[config.mk]
export PLATFORM = ihp-sg13g2
export DESIGN_NAME = bspi_sff_flat
export DESIGN_NICKNAME = d
export VERILOG_FILES = /design/src/rtl/bspi_pkg.sv /design/src/rtl/bspi_sff_if.sv /design/src/rtl/bspi_sff_mem.sv /design/src/rtl/bspi_sff.sv /design/src/flat_wrapper.sv
export SDC_FILE = /design/constraint.sdc
export NUM_CORES = 1
export LEC_CHECK = 0
export BUFFER_PORTS_ARGS = -buffer_cell sg13g2_buf_4
export CAP_MARGIN = 20
export CORE_UTILIZATION = 57
export CTS_CLUSTER_DIAMETER = 50
export DETAILED_ROUTE_END_ITERATION = 16
export PLACE_DENSITY_LB_ADDON = 0.3
export SLEW_MARGIN = 10
export SYNTH_ARGS = -nofsm -noshare
export SYNTH_HDL_FRONTEND = slang
export SYNTH_SLANG_ARGS = --single-unit
[constraint.sdc]
create_clock -name ck -period 1.63 [get_ports ck]
set_clock_uncertainty 0.1 [all_clocks]
set_input_delay 0.4075 -clock ck [delete_from_list [all_inputs] [get_ports ck]]
set_output_delay 0.4075 -clock ck [all_outputs]
set_load 0.02 [all_outputs]
[src/rtl/bspi_pkg.sv]
// Shared BSPI definitions: default byte width and the pointer-difference level helper.
package bspi_pkg;

   localparam int BSPI_DW     = 8;
   // Widest pointer the level helper handles; FIFOs must keep AW+1 <= BSPI_PW_MAX.
   localparam int BSPI_PW_MAX = 16;

   function automatic logic [BSPI_PW_MAX-1:0] bspi_lvl(
      input logic [BSPI_PW_MAX-1:0] wp,
      input logic [BSPI_PW_MAX-1:0] rp,
      input int                     aw
   );
      logic [BSPI_PW_MAX-1:0] mask;
      mask = BSPI_PW_MAX'((1 << (aw + 1)) - 1);
      return (wp - rp) & mask;
   endfunction

endpackage

[src/rtl/bspi_sff_if.sv]
// Byte-path FIFO bundle: producer/consumer requests towards the FIFO, status back.
interface bspi_sff_if
   import bspi_pkg::*;
#(
   parameter int DW = BSPI_DW,
   parameter int AW = 2
);
   logic          clr;
   logic          wen;
   logic [DW-1:0] wdt;
   logic          wfl;
   logic          ren;
   logic [DW-1:0] rdt;
   logic          rey;
   logic [AW:0]   lvl;
   logic          afl;
   logic          aey;
   logic          ovf;
   logic          udf;

   modport master (
      output clr, wen, wdt, ren,
      input  wfl, rdt, rey, lvl, afl, aey, ovf, udf
   );

   modport slave (
      input  clr, wen, wdt, ren,
      output wfl, rdt, rey, lvl, afl, aey, ovf, udf
   );
endinterface

[src/rtl/bspi_sff_mem.sv]
// 2^AW x DW register array: one synchronous write port, one combinational read port, no reset.
module bspi_sff_mem #(
   parameter int DW = 8,
   parameter int AW = 2
) (
   input  logic          ck,
   input  logic          we,
   input  logic [AW-1:0] waddr,
   input  logic [DW-1:0] wdata,
   input  logic [AW-1:0] raddr,
   output logic [DW-1:0] rdata
);
   localparam int DEPTH = 1 << AW;

   logic [DW-1:0] mem_q [DEPTH];

   genvar gi;
   generate
      for (gi = 0; gi < DEPTH; gi++) begin : g_word
         always_ff @(posedge ck) begin
            if (we && (waddr == AW'(gi))) begin
               mem_q[gi] <= wdata;
            end
         end
      end
   endgenerate

   assign rdata = mem_q[raddr];

endmodule

[src/rtl/bspi_sff.sv]
// Single-clock BSPI byte FIFO with fill level, threshold flags, flush and sticky over/underflow.
module bspi_sff
   import bspi_pkg::*;
#(
   parameter int DW     = BSPI_DW,
   parameter int AW     = 2,
   parameter int AFL_TH = 3,
   parameter int AEY_TH = 1,
   parameter int FWFT   = 1
) (
   input  logic      ck,
   input  logic      rst,
   bspi_sff_if.slave bus
);
   localparam logic [BSPI_PW_MAX-1:0] AFL_V = BSPI_PW_MAX'(AFL_TH);
   localparam logic [BSPI_PW_MAX-1:0] AEY_V = BSPI_PW_MAX'(AEY_TH);
   localparam int                     PAD   = BSPI_PW_MAX - AW - 1;

   logic [AW:0]            wptr_q, wptr_d;
   logic [AW:0]            rptr_q, rptr_d;
   logic                   ovf_q, ovf_d;
   logic                   udf_q, udf_d;
   logic [BSPI_PW_MAX-1:0] lvl_w;
   logic                   full, empty;
   logic                   wr_acc, rd_acc;
   logic [DW-1:0]          mem_rdata;

   assign empty = (wptr_q == rptr_q);
   assign full  = (wptr_q[AW] != rptr_q[AW]) && (wptr_q[AW-1:0] == rptr_q[AW-1:0]);
   assign lvl_w = bspi_lvl({{PAD{1'b0}}, wptr_q}, {{PAD{1'b0}}, rptr_q}, AW);

   assign bus.wfl = full;
   assign bus.rey = empty;
   assign bus.lvl = lvl_w[AW:0];
   assign bus.afl = (lvl_w >= AFL_V);
   assign bus.aey = (lvl_w <= AEY_V);
   assign bus.ovf = ovf_q;
   assign bus.udf = udf_q;

   // Flush wins over both requests: nothing is written and no sticky flag is raised.
   always_comb begin
      wr_acc = bus.wen & ~full & ~bus.clr;
      rd_acc = bus.ren & ~empty & ~bus.clr;
      wptr_d = wptr_q + {{AW{1'b0}}, wr_acc};
      rptr_d = rptr_q + {{AW{1'b0}}, rd_acc};
      ovf_d  = ovf_q | (bus.wen & full);
      udf_d  = udf_q | (bus.ren & empty);
      if (bus.clr) begin
         wptr_d = '0;
         rptr_d = '0;
         ovf_d  = 1'b0;
         udf_d  = 1'b0;
      end
   end

   always_ff @(posedge ck or posedge rst) begin
      if (rst) begin
         wptr_q <= '0;
         rptr_q <= '0;
         ovf_q  <= 1'b0;
         udf_q  <= 1'b0;
      end else begin
         wptr_q <= wptr_d;
         rptr_q <= rptr_d;
         ovf_q  <= ovf_d;
         udf_q  <= udf_d;
      end
   end

   bspi_sff_mem #(
      .DW(DW),
      .AW(AW)
   ) u_mem (
      .ck   (ck),
      .we   (wr_acc),
      .waddr(wptr_q[AW-1:0]),
      .wdata(bus.wdt),
      .raddr(rptr_q[AW-1:0]),
      .rdata(mem_rdata)
   );

   generate
      if (FWFT != 0) begin : g_fwft
         // Masked while empty so stale memory never leaks onto rdt.
         assign bus.rdt = empty ? '0 : mem_rdata;
      end else begin : g_rreg
         logic [DW-1:0] rdt_q, rdt_d;

         always_comb begin
            rdt_d = rdt_q;
            if (bus.clr) begin
               rdt_d = '0;
            end else if (rd_acc) begin
               rdt_d = mem_rdata;
            end
         end

         always_ff @(posedge ck or posedge rst) begin
            if (rst) begin
               rdt_q <= '0;
            end else begin
               rdt_q <= rdt_d;
            end
         end

         assign bus.rdt = rdt_q;
      end
   endgenerate

endmodule

[src/flat_wrapper.sv]
// flat-port wrapper written by rule: the top's interface ports become plain ports
module bspi_sff_flat import bspi_pkg::*;
#(
   parameter int DW     = BSPI_DW,
   parameter int AW     = 2,
   parameter int AFL_TH = 3,
   parameter int AEY_TH = 1,
   parameter int FWFT   = 1
)
  (ck, rst, bus_clr, bus_wen, bus_wdt, bus_ren, bus_wfl, bus_rdt, bus_rey, bus_lvl, bus_afl, bus_aey, bus_ovf, bus_udf);
  bspi_sff_if #(.DW(DW), .AW(AW)) bus_i ();
  input  logic ck;
  input  logic rst;
  input wire logic [$bits(bus_i.clr)-1:0] bus_clr;
  input wire logic [$bits(bus_i.wen)-1:0] bus_wen;
  input wire logic [$bits(bus_i.wdt)-1:0] bus_wdt;
  input wire logic [$bits(bus_i.ren)-1:0] bus_ren;
  output wire logic [$bits(bus_i.wfl)-1:0] bus_wfl;
  output wire logic [$bits(bus_i.rdt)-1:0] bus_rdt;
  output wire logic [$bits(bus_i.rey)-1:0] bus_rey;
  output wire logic [$bits(bus_i.lvl)-1:0] bus_lvl;
  output wire logic [$bits(bus_i.afl)-1:0] bus_afl;
  output wire logic [$bits(bus_i.aey)-1:0] bus_aey;
  output wire logic [$bits(bus_i.ovf)-1:0] bus_ovf;
  output wire logic [$bits(bus_i.udf)-1:0] bus_udf;
  assign bus_i.clr = bus_clr;
  assign bus_i.wen = bus_wen;
  assign bus_i.wdt = bus_wdt;
  assign bus_i.ren = bus_ren;
  assign bus_wfl = bus_i.wfl;
  assign bus_rdt = bus_i.rdt;
  assign bus_rey = bus_i.rey;
  assign bus_lvl = bus_i.lvl;
  assign bus_afl = bus_i.afl;
  assign bus_aey = bus_i.aey;
  assign bus_ovf = bus_i.ovf;
  assign bus_udf = bus_i.udf;
  bspi_sff #(.DW(DW), .AW(AW), .AFL_TH(AFL_TH), .AEY_TH(AEY_TH), .FWFT(FWFT)) u_core (.ck(ck), .rst(rst), .bus(bus_i));
endmodule
Word-level counts from Yosys, hierarchy flattened
Memories as Yosys holds them, arrays and structs flattened.
Cells that the tools add are included.
Operators by class
  add/sub/neg operators: 3
  $lt $le $gt $ge: 2
  equality and inequality tests: 6
  multiplexer cells: 22
  bitwise logic cells: 11
  reduce and logical (&&, ||, !) cells: 9
Operators with widths (number)
  8-bit 2-to-1 mux: 4
  8-bit OR reduction: 3
  1-bit 2-to-1 mux: 13
  3-bit by 1-bit adder with 3-bit output: 2
  1-bit bitwise AND: 6
  2-bit 2-to-1 mux: 3
  3-bit 2-to-1 mux: 2
  1-bit logical AND: 5
  2-bit == test (second input constant): 2
  3-bit == test: 1
  3-bit by 2-bit greater-or-equal comparator with 1-bit output (second input constant): 1
  3-bit by 1-bit <= comparator with 1-bit output (second input constant): 1
  1-bit inverter: 3
  3-bit subtractor: 1
  2-bit by 1-bit == test with 1-bit output (second input constant): 1
  2-bit == test: 1
  2-bit logical NOT: 1
  1-bit bitwise OR: 2
  1-bit != test: 1
Word-level totals
  flip-flop bits (word level): 8
  memory bits (writable): 32
  bits of input ports: 13
  logic and storage cells: 58
  memories kept: 1
Memories
  u_core.u_mem.mem_q: words 4, bits a word 8, rd ports 1, clocked after memory_dff 0, write ports 1, line bspi_sff_mem.sv:15  | logic [DW-1:0] mem_q [DEPTH];

Logic depth before layout (Yosys ltp)
Gate-level depths: netlist (run 1).
  word-level depth: 12
  gate-level depth with buffers: 7
  mapped depth without buffers: 5

Cells and area by module
Synthesis (run 1) repeated with hierarchy kept, for this count alone.
Unflattened totals
  cell total of the unflattened synthesis: 173
  area total of the unflattened synthesis: 3761.2 µm²
By module, submodules not included
  bspi_sff_mem: instances 1, cells each 83, area each 2563.7 µm²
  bspi_sff: instances 1, cells each 90, area each 1197.5 µm²

Worst setup path after synthesis (run 1)
Ideal clock, no wire load.
  kind: reg2reg
  start point: register u_core.rptr_q[1]
  end point: memory u_core.u_mem.mem_q[1][0]
  arrival time: 1.232 ns
  slack: 0.176 ns
  stages on the path, launching flop included: 6
  clock period less this slack: 1.454 ns
  cell sequence: dfrbpq_1 -> xnor2_1 -> nand3_1 -> inv_2 -> nor4_2 -> mux2_1
On the way
  cells in the longest elaborated chain, start to end: 12
  elaborated cells between the ends (all ways): 28
Ends and longest elaborated chain
  from (decl): line bspi_sff.sv:20  | logic [AW:0] rptr_q, rptr_d;
  from (signal assigned): line bspi_sff.sv:64  | rptr_q <= rptr_d;
  2-bit == test (*): line bspi_sff.sv:29  | assign full = (wptr_q[AW] != rptr_q[AW]) && (wptr_q[AW-1:0] == rptr_q[AW-1:0]);
  1-bit logical AND (*): line bspi_sff.sv:29
  net bus_wfl: line flat_wrapper.sv:18  | output wire logic [$bits(bus_i.wfl)-1:0] bus_wfl;
  1-bit inverter (*): line bspi_sff.sv:42  | wr_acc = bus.wen & ~full & ~bus.clr;
  1-bit bitwise AND (*) (2 in a row): line bspi_sff.sv:42
  1-bit logical AND: line bspi_sff_mem.sv:21  | if (we && (waddr == AW'(gi))) begin
  1-bit 2-to-1 mux: line bspi_sff_mem.sv:21
  1-bit 2-to-1 mux (implied by the code): line bspi_sff_mem.sv:22  | mem_q[gi] <= wdata;
  8-bit OR reduction (no line)
  2-bit 2-to-1 mux (no line) / 1-bit 2-to-1 mux (equally long branches) (3 in a row)
  to (decl): line bspi_sff_mem.sv:15
Mark *: on every way through the listed nets, which the timed path passes. The rest lies on a longest branch.

Worst setup path in the final report (run 1)
  start point: register u_core.wptr_q[0]
  end point: output bus_rdt[1]
On the way
  cells in the longest elaborated chain, start to end: 2
Ends and longest elaborated chain
  from (decl): line bspi_sff.sv:19  | logic [AW:0] wptr_q, wptr_d;
  from (signal assigned): line bspi_sff.sv:63  | wptr_q <= wptr_d;
  3-bit == test: line bspi_sff.sv:28  | assign empty = (wptr_q == rptr_q);
  8-bit 2-to-1 mux: line bspi_sff.sv:85  | assign bus.rdt = empty ? '0 : mem_rdata;
  to (decl): line flat_wrapper.sv:19  | output wire logic [$bits(bus_i.rdt)-1:0] bus_rdt;
Every way passes these cells.

==> results.json, run 1 <==
{
  "worst-path-stages": 5,
  "cp_slowest_cell": "dfrbpq_2",
  "drt_iter0_drc": 103,
  "placed_area_um2": 4410,
  "holdPathEnd": "u_core.bus.udf",
  "tightestPinTransition_ps": 271,
  "r2r_start": "u_core.wptr_q[0]",
  "wl_um": 7110,
  "drv_cap": 0,
  "clock.fmax_mhz": 600,
  "ant_nets": 0,
  "post_drt_wl_per_cell_um": 26.8,
  "grt_util_metal4_pct": 0.245,
  "path_class": "reg -> out",
  "synth_top_cell_by_area": "dfrbpq_1",
  "rows": 20,
  "synth-simple-area-share_pct": 11.7,
  "clockRootBuffer": "buf_4",
  "path_cells": "xnor2_1 > nand3_1 > buf_1 > and2_1 > buf_4",
  "cp_top_family": "simple AND/OR/NAND/NOR gates",
  "stdcell_count": 265,
  "via_per_inst": 6.14,
  "cpPeakStageDelay_ps": 210,
  "crit_required_ps": 1120,
  "synth_compound_area_share_pct": 4.75,
  "cts_htree_levels": 3,
  "grt.overflow.total": 0,
  "drive_gt1_share_pct": 21.9,
  "dr_wl_metal4_um": 304,
  "worstPathArrival_ps": 1160,
  "ios": 30,
  "area_growth_pct": 27.8,
  "die-area_um2": 13400,
  "fin_crit_ps": 1670,
  "violations": "negative setup slack",
  "final_common_cell": "buf_4",
  "setup_ws_ps": -37.8,
  "die_x_um": 116,
  "synthCells": 172,
  "clock_sinks": 40,
  "p_per_area_nw_per_um2": 637,
  "syn_area_per_cell_um2": 21.5,
  "drt_first_pass_iters": 4,
  "ys_seq_area_share_pct": 52.9,
  "nNetsFinal": 280,
  "synth_top_area_share_pct": 52.9,
  "initial_core_util_pct": 61.1,
  "min_from": "u_core.bus.udf",
  "antenna_found_initial": 0,
  "ys_ff_latch": 40,
  "ir_worst_vdd_v": 0.00579,
  "cts.path.max_buffers": 2,
  "ys_types": 26,
  "wl_metal3_um": 2760,
  "startpoint_type": "flip-flop",
  "syn_area_um2": 3710,
  "status": "finished with violations",
  "place_inst": 240,
  "hold_viol": 0,
  "die_h_um": 116,
  "cts_tree": "done",
  "timing.rr.end": "u_core.u_mem.mem_q[0][0]",
  "hold_class": "reg -> reg",
  "grt_max_degree": 9,
  "hpwl_um": 5260,
  "mostFrequentLayoutCells": "buf_4 (39), dfrbpq_1 (38), mux2_1 (32), tiehi (32), buf_1 (22)",
  "cp-end-kind": "output pin",
  "clk-insertion-delay-late_ps": 220,
  "rsz0062_at_grt": "true",
  "synth_area_leaders": "dfrbpq_1 (53%), mux2_1 (16%), mux4_1 (8.2%)",
  "synth_comb_area_leader": "multiplexers",
  "antenna_cells": 0,
  "grt-busiest-layer": "Metal2",
  "fin_crit_sh_pct": 102,
  "vias": 1626,
  "drv_fanout": 0,
  "design_area_um2": 4740,
  "route.detailed.drc": 0,
  "gp_congestion": 0.486,
  "numCtsBuffers": 9,
  "yosys_warnings": 1,
  "globalRoutemetal3Util_pct": 10.2,
  "max_slew_margin_pct": 89.2,
  "p_leak_nw": 119,
  "setup_viol": 8,
  "final_max_slew_viol_count": 0,
  "metal2_usage_pct": 20.9,
  "gr-usage-all-layers_pct": 7.47,
  "reg2reg_depth": 10,
  "reg2reg_setup_slack_ps": 90,
  "ctsHoldBuffers": 0,
  "synth-xor-area-share_pct": 3.13,
  "wl_metal2_um": 4050,
  "grt_first_pass_wirelength_um": 11200,
  "coreArea_um2": 6060,
  "tap-cell-count": 0,
  "portBuffers": 29,
  "muxShareOfSynthArea_pct": 23.9,
  "crit_fanout": 5,
  "cp.buffers_inverters": 2,
  "grt_pass1_vias": 1631,
  "clk_pin_slew_ps": 40,
  "min_delay_path_depth": 2
}
-- final cells by class --
| cell class | instances | area, um2 |
|---|---|---|
| clock buffers | 9 | 131 |
| fillers | 234 | 1320 |
| inverters | 8 | 52.6 |
| multi-input cells | 113 | 1620 |
| flip-flops and latches | 40 | 1960 |
| tie cells | 32 | 232 |
| repair buffers | 63 | 738 |
-- stage by stage --
stage / worst slack [ps] / util [%] / hold WS [ps] / TNS (ps) / power [mW]
after floorplan: 176 / - / 199 / 0 / 2.26
after global placement: 32.7 / 72.7 / 173 / 0 / 2.50
after detailed placement: -66.7 / 72.7 / 204 / -492 / 2.55
after CTS: 5.56 / 76.1 / 209 / 0 / 2.99
after global routing: -109 / 78.1 / 202 / -1110 / 3.14
final: -37.8 / 78.1 / 214 / -206 / 3.02
-- tightest hold or removal path: cells and delay by family, from the launching register on --
family / cells / cell delay (ps)
and+or+nand+nor: 1 / 40
DFF: 1 / 190
AOI/OAI and AO/OA: 1 / 60
-- worst max-delay path by stage --
stage,from,slack [ps],endpoint
finish,u_core.wptr_q[0],-40,bus_rdt[1]
global route,u_core.wptr_q[0],-110,bus_rdt[4]
CTS,u_core.wptr_q[0],6,bus_wfl
detailed placement,bus_clr,-70,u_core.u_mem.mem_q[2][6]
global placement,bus_clr,30,u_core.u_mem.mem_q[2][3]
floorplan,u_core.rptr_q[1],180,u_core.u_mem.mem_q[1][0]
-- routing by layer --
metal   vias to the layer above  part of all wire, %
Metal1                      807                    -
Metal2                      757                   57
Metal3                       62                   39
Metal4                        0                  4.3
Metal5                        -                    0
-- cell families (layout without fill, tap and decap cells) --
group / count (synthesis) / after routing
AOI/OAI and AO/OA: 19 / 19
buffers and inverters: 18 / 80
xor gates and xnor gates: 8 / 8
DFF: 40 / 40
muxes: 40 / 40
and+or+nand+nor: 46 / 46
other: 1 / 32
-- power by group --
group	total (mW)	internal (mW)	switching (mW)
clock network	0.413	0.202	0.211
logic	0.788	0.454	0.334
registers	1.82	1.71	0.109
-- repair_timing --
action | in CTS | in global routing
setup buffers | 6 | 11
resized for setup | 10 | 10
endpoints found under the setup margin | 12 | 21
pin swaps | 4 | 4
-- registers in the layout, indices dropped and copies added (netlist names) --
register	cells
u_core.rptr_q	3
u_core.wptr_q	3
u_core.bus.udf	1
u_core.bus.ovf	1
u_core.u_mem.mem_q	32
-- cell usage after synthesis, drive strengths merged --
| cell type | instances |
|---|---|
| a21oi | 13 |
| a22oi | 2 |
| and2 | 8 |
| buf | 10 |
| dfrbpq | 40 |
| inv | 8 |
| mux2 | 32 |
| mux4 | 8 |
| nand2 | 6 |
| nand2b | 2 |
| nand3 | 8 |
| nand3b | 3 |
| nand4 | 3 |
| nor2 | 6 |
| nor2b | 4 |
| nor3 | 3 |
| nor4 | 1 |
| o21ai | 4 |
| or3 | 1 |
| or4 | 1 |
| tiehi | 1 |
| xnor2 | 6 |
| xor2 | 2 |
No activity file was read; power rests on OpenSTA's default activity.
==> run 2, diff against run 1 <==
--- a/config.mk
+++ b/config.mk
@@ -11,6 +11,7 @@
 export CTS_CLUSTER_DIAMETER = 50
 export DETAILED_ROUTE_END_ITERATION = 16
 export PLACE_DENSITY_LB_ADDON = 0.3
+export RECOVER_POWER = 50
 export SLEW_MARGIN = 10
 export SYNTH_ARGS = -nofsm -noshare
 export SYNTH_HDL_FRONTEND = slang
==> run 2 against run 1 <==
Effect of this change: critical path depth did not move; final area decreased by 0.34%; worst hold slack got worse by 6.1 ps; critical endpoint unchanged; clock-buffer cell count stayed put; the flow still finishes with violations (negative setup slack); worst setup slack worse by 15 ps; clock power about the same; largest cell class unchanged; total power decreased by 0.19%; via count shrank 0.37%; non-clock buffer count unchanged; final cell count unchanged.
==> results.json, run 2 (synthesis gave the netlist of run 1 again) <==
{
  "intPower_mw": 2.36,
  "final_common_cell": "dfrbpq_1",
  "power.switching_uw": 652,
  "tightestPinTransition_ps": 272,
  "tap-cell-count": 0,
  "crit_required_ps": 1120,
  "rows": 20,
  "area_growth_pct": 27.4,
  "max_slew_margin_pct": 89.1,
  "startpoint_type": "flip-flop",
  "fin_util_pct": 77.9,
  "die_h_um": 116,
  "clock.fmax_mhz": 594,
  "p_leak_nw": 119,
  "rsz0062_at_grt": "true",
  "ant_nets": 0,
  "post_drt_wl_per_cell_um": 26.7,
  "stdcell_count": 265,
  "grt_pass1_vias": 1631,
  "grt.overflow.total": 0,
  "worstPathArrival_ps": 1180,
  "wl_um": 7080,
  "clock_sinks": 40,
  "vias": 1620,
  "fin_crit_ps": 1680,
  "antenna_found_initial": 0,
  "fin_crit_sh_pct": 103,
  "setup_viol": 9,
  "placed_area_um2": 4410,
  "route.detailed.drc": 0,
  "p_per_area_nw_per_um2": 638,
  "drv_fanout": 0,
  "clk-insertion-delay-late_ps": 220,
  "cts.path.max_buffers": 2,
  "r2r_start": "u_core.wptr_q[0]",
  "ir_worst_vdd_v": 0.00579,
  "cp-end-kind": "output pin",
  "reg2reg_setup_slack_ps": 90,
  "violations": "negative setup slack",
  "coreArea_um2": 6060,
  "regMostFlops": "u_core.u_mem.mem_q",
  "netSwitchingFraction_pct": 21.7,
  "path_class": "reg -> out",
  "gp_congestion": 0.486,
  "drv_cap": 0,
  "crit_fanout": 5,
  "numCtsBuffers": 9,
  "die_x_um": 116,
  "mostFrequentLayoutCells": "dfrbpq_1 (38), buf_4 (36), mux2_1 (32), tiehi (32), buf_1 (25)",
  "design_area_um2": 4720,
  "nNetsFinal": 280,
  "pwr-share-seq_pct": 60.3,
  "hold_class": "reg -> reg",
  "startpoint": "u_core.wptr_q[0]",
  "reg_top3": "u_core.u_mem.mem_q x32, u_core.rptr_q x3, u_core.wptr_q x3",
  "die-area_um2": 13400,
  "clockRootBuffer": "buf_4",
  "antenna_cells": 0,
  "hold_viol": 0,
  "initial_core_util_pct": 61.1,
  "drt_iter0_drc": 99,
  "hpwl_um": 5260,
  "p_comb_share_pct": 26.0,
  "grt_max_degree": 9,
  "clk_pin_slew_ps": 40,
  "ios": 30,
  "timing.rr.end": "u_core.u_mem.mem_q[0][0]",
  "grt_first_pass_wirelength_um": 11200,
  "drive_gt1_share_pct": 20.4,
  "drt_first_pass_iters": 4,
  "final.setup.tns_ps": -333,
  "endpoint": "bus_rdt[1]",
  "gr-usage-all-layers_pct": 7.47,
  "largest_reg_flops": 32,
  "place_inst": 240,
  "cts_htree_levels": 3,
  "cts_tree": "done",
  "setup_ws_ps": -52.5,
  "portBuffers": 29,
  "via_per_inst": 6.11,
  "reg2reg_depth": 10,
  "status": "finished with violations",
  "final_max_slew_viol_count": 0,
  "p_clk_share_pct": 13.7
}
==> run 2: cell types whose count changed in the layout (fill, tap and decap cells not counted) <==
cell and delta:
dlygate4sd2_1 +1, buf_2 -1, buf_4 -3, buf_1 +3
==> run 2: layout make-up <==
| cell class | instances | area [um2] |
|---|---|---|
| flip-flops and latches | 40 | 1960 |
| repair buffers | 63 | 722 |
| inverters | 8 | 52.6 |
| clock buffers | 9 | 131 |
| multi-input cells | 113 | 1620 |
| tie cells | 32 | 232 |
| fillers | 235 | 1340 |
==> run 2: layer usage <==
layer / vias to the layer above / track usage [%] / wire length [um]
Metal1: 807 / - / -
Metal3: 61 / 10.2 / 2770
Metal5: - / 0 / 0
Metal4: 0 / 0.245 / 338
Metal2: 752 / 20.9 / 3980
==> run 2: power by group through the flow <==
| stage | registers (mW) | logic, mW | clock network (mW) |
|---|---|---|---|
| 6_report | 1.81 | 0.783 | 0.413 |
| 5_1_grt | 1.83 | 0.842 | 0.460 |
| 4_1_cts | 1.82 | 0.751 | 0.422 |
| 3_5_place_dp | 1.83 | 0.717 | 0 |
| 3_3_place_gp | 1.81 | 0.688 | 0 |
| 2_1_floorplan | 1.78 | 0.473 | 0 |
==> run 2: worst min path at each step <==
stage | startpoint | to | slack (ps) | cells past startpoint
final | u_core.bus.udf | u_core.bus.udf | 210 | 2
after global routing | bus_clr | u_core.bus.ovf | 200 | 2
after CTS | bus_clr | u_core.bus.ovf | 210 | 2
after detailed placement | u_core.bus.udf | u_core.bus.udf | 200 | 2
after global placement | u_core.bus.ovf | u_core.bus.ovf | 170 | 2
after floorplan | u_core.u_mem.mem_q[1][0] | u_core.u_mem.mem_q[1][0] | 200 | 1
==> run 2: critical path, cell delays in order (launching register included) <==
cell and delay [ps]:
dfrbpq_2 210, xnor2_1 170, nand3_1 190, buf_1 190
and2_1 110, buf_4 90
==> run 2: what timing repair did <==
action,4_1_cts,5_1_grt
setup buffers,6,11
endpoints found under the setup margin,12,21
resized for setup,10,10
pin swaps,4,4
hold buffers,0,0
==> run 2: through the flow <==
stage | hold slack [ps] | total power [mW] | setup WS [ps]
finish | 208 | 3.01 | -52.5
global route | 202 | 3.13 | -109
CTS | 209 | 2.99 | 5.56
detailed placement | 204 | 2.55 | -66.7
global placement | 173 | 2.50 | 32.7
floorplan | 199 | 2.26 | 176
==> run 3, diff against run 2 <==
--- a/config.mk
+++ b/config.mk
@@ -7,7 +7,7 @@
 export LEC_CHECK = 0
 export BUFFER_PORTS_ARGS = -buffer_cell sg13g2_buf_4
 export CAP_MARGIN = 20
-export CORE_UTILIZATION = 57
+export CORE_UTILIZATION = 60
 export CTS_CLUSTER_DIAMETER = 50
 export DETAILED_ROUTE_END_ITERATION = 16
 export PLACE_DENSITY_LB_ADDON = 0.3
==> constraint.sdc (replaced) <==
create_clock -name ck -period 2.2 [get_ports ck]
set_clock_uncertainty 0.1 [all_clocks]
set_input_delay 0.55 -clock ck [delete_from_list [all_inputs] [get_ports ck]]
set_output_delay 0.55 -clock ck [all_outputs]
set_load 0.02 [all_outputs]
==> run 3 against run 2 <==
Effect of this change: the flow now finishes without violations; final area is 5.9% lower; register-to-register slack better by 420 ps; die area decreased by 3.5%; clock power fell by 27%; combinational power is 34% lower; clock-buffer cell count unchanged; highest routed layer unchanged; critical path depth shrank 1; utilization down 2.8 points; global-route usage shrank 0.27 points; worst setup slack better by 230 ps; sequential power is 26% lower; largest power group unchanged.
==> results.json, run 3 (synthesis gave the netlist of run 1 again) <==
{
  "status": "completed",
  "wl_metal2_um": 3480,
  "final_max_slew_viol_count": 0,
  "hold_viol": 0,
  "area_growth_pct": 19.8,
  "startpoint": "u_core.rptr_q[0]",
  "tap-cell-count": 0,
  "gp_congestion": 0.470,
  "path_class": "reg -> out",
  "fin_crit_ps": 2020,
  "ir_worst_vdd_v": 0.00353,
  "wl_metal3_um": 2500,
  "final_common_cell": "dfrbpq_1",
  "finalPower_mw": 2.16,
  "p_clk_share_pct": 14.0,
  "regMostFlops": "u_core.u_mem.mem_q",
  "clk_pin_slew_ps": 40,
  "ant_nets": 0,
  "nNetsFinal": 255,
  "tightestPinTransition_ps": 588,
  "ctsHoldBuffers": 0,
  "placed_area_um2": 4330,
  "holdPathEnd": "u_core.bus.ovf",
  "clk-insertion-delay-late_ps": 220,
  "mostFrequentLayoutCells": "dfrbpq_1 (40), buf_4 (35), mux2_1 (32), tiehi (32), a21oi_1 (13)",
  "via_per_inst": 6.00,
  "antenna_cells": 0,
  "grt_max_degree": 9,
  "coreArea_um2": 5910,
  "fin_crit_sh_pct": 91.9,
  "rsz0062_at_grt": "false",
  "pwr-share-seq_pct": 62.2,
  "numCtsBuffers": 9,
  "wl_um": 6180,
  "drv_cap": 0,
  "max_slew_margin_pct": 76.5,
  "fillCellCount": 245,
  "intPower_mw": 1.71,
  "route.detailed.drc": 0,
  "die_h_um": 114,
  "hpwl_um": 4780,
  "clockRootBuffer": "buf_4",
  "reg2reg_depth": 7,
  "grt.overflow.total": 0,
  "initial_core_util_pct": 62.6,
  "dr_wl_metal4_um": 206,
  "cts.path.max_buffers": 2,
  "drv_fanout": 0,
  "worstPathArrival_ps": 1370,
  "die_x_um": 114,
  "reg2reg_setup_slack_ps": 510,
  "ios": 30,
  "clock.fmax_mhz": 495,
  "cp-end-kind": "output pin",
  "cts_tree": "done",
  "final.setup.tns_ps": 0,
  "design_area_um2": 4440,
  "die-area_um2": 12900,
  "ctsResizeCount": 0,
  "startpoint_type": "flip-flop",
  "drt_iter0_drc": 56,
  "antenna_found_initial": 0,
  "setup_viol": 0,
  "r2r_start": "u_core.rptr_q[1]",
  "p_comb_share_pct": 23.8,
  "post_drt_wl_per_cell_um": 25.8,
  "portBuffers": 29,
  "hold_class": "reg -> reg",
  "vias": 1439,
  "reg_top3": "u_core.u_mem.mem_q x32, u_core.rptr_q x3, u_core.wptr_q x3",
  "min_from": "u_core.bus.ovf",
  "grt_pass1_vias": 1532,
  "p_per_area_nw_per_um2": 487,
  "largest_reg_flops": 32,
  "gr-usage-all-layers_pct": 7.20,
  "rows": 20,
  "p_leak_nw": 122,
  "crit_fanout": 8,
  "drive_gt1_share_pct": 15.0,
  "timing.rr.end": "u_core.u_mem.mem_q[1][2]",
  "min_delay_path_depth": 2,
  "grt_first_pass_wirelength_um": 9890,
  "netSwitchingFraction_pct": 20.8,
  "power.switching_uw": 450,
  "crit_required_ps": 1550,
  "drt_first_pass_iters": 4,
  "clock_sinks": 40,
  "cts_htree_levels": 3
}
==> run 3: worst max-delay path by stage <==
stage	end	slack [ps]	cells past startpoint
4_1_cts	bus_rdt[7]	120	5
3_5_place_dp	bus_rdt[7]	370	5
5_1_grt	bus_rdt[7]	50	6
2_1_floorplan	bus_rdt[0]	600	4
3_3_place_gp	bus_rdt[7]	390	5
6_report	bus_rdt[4]	180	4
==> run 3: area by class of cell <==
type                       count  area [um2]  area share [%]
sequential                    40        1960            44.1
timing repair buffer          38         472            10.6
multi-input combinational    113        1600            36.0
inverter                       8        45.4            1.02
clock buffer                   9         131            2.94
tie                           32         232            5.23
==> run 3: power groups by stage <==
stage                     clock, mW  combinational (mW)  sequential [mW]
after global routing          0.338               0.558             1.36
after detailed placement          0               0.513             1.36
after floorplan                   0               0.350             1.32
after CTS                     0.308               0.517             1.35
after global placement            0               0.497             1.34
final                         0.303               0.514             1.34
==> run 3: routing by layer <==
| layer | global-route usage, % | share of wire, % | vias up |
|---|---|---|---|
| Metal1 | - | - | 761 |
| Metal5 | 0 | 0 | - |
| Metal3 | 10.5 | 40 | 41 |
| Metal4 | 0 | 3.3 | 0 |
| Metal2 | 19.4 | 56 | 637 |
==> run 3: critical path: stages, from the launching register on <==
cell and delay [ps]:
dfrbpq_1 270, buf_1 380, mux4_1 330, and2_1 90, buf_4 80
==> run 3: stage by stage <==
step | setup WS (ps) | std cells | hold slack, ps | utilization (%)
2_1_floorplan | 604 | 203 | 199 | -
3_3_place_gp | 394 | 230 | 174 | 73.2
3_5_place_dp | 372 | 230 | 180 | 73.2
4_1_cts | 118 | 239 | 204 | 75.4
5_1_grt | 53.3 | 240 | 226 | 75.1
6_report | 178 | 240 | 193 | 75.1
==> run 3: timing repair <==
action / 4_1_cts / 5_1_grt
setup endpoints to repair: 0 / 6
setup buffers: 0 / 1
hold endpoints to repair: 0 / 0
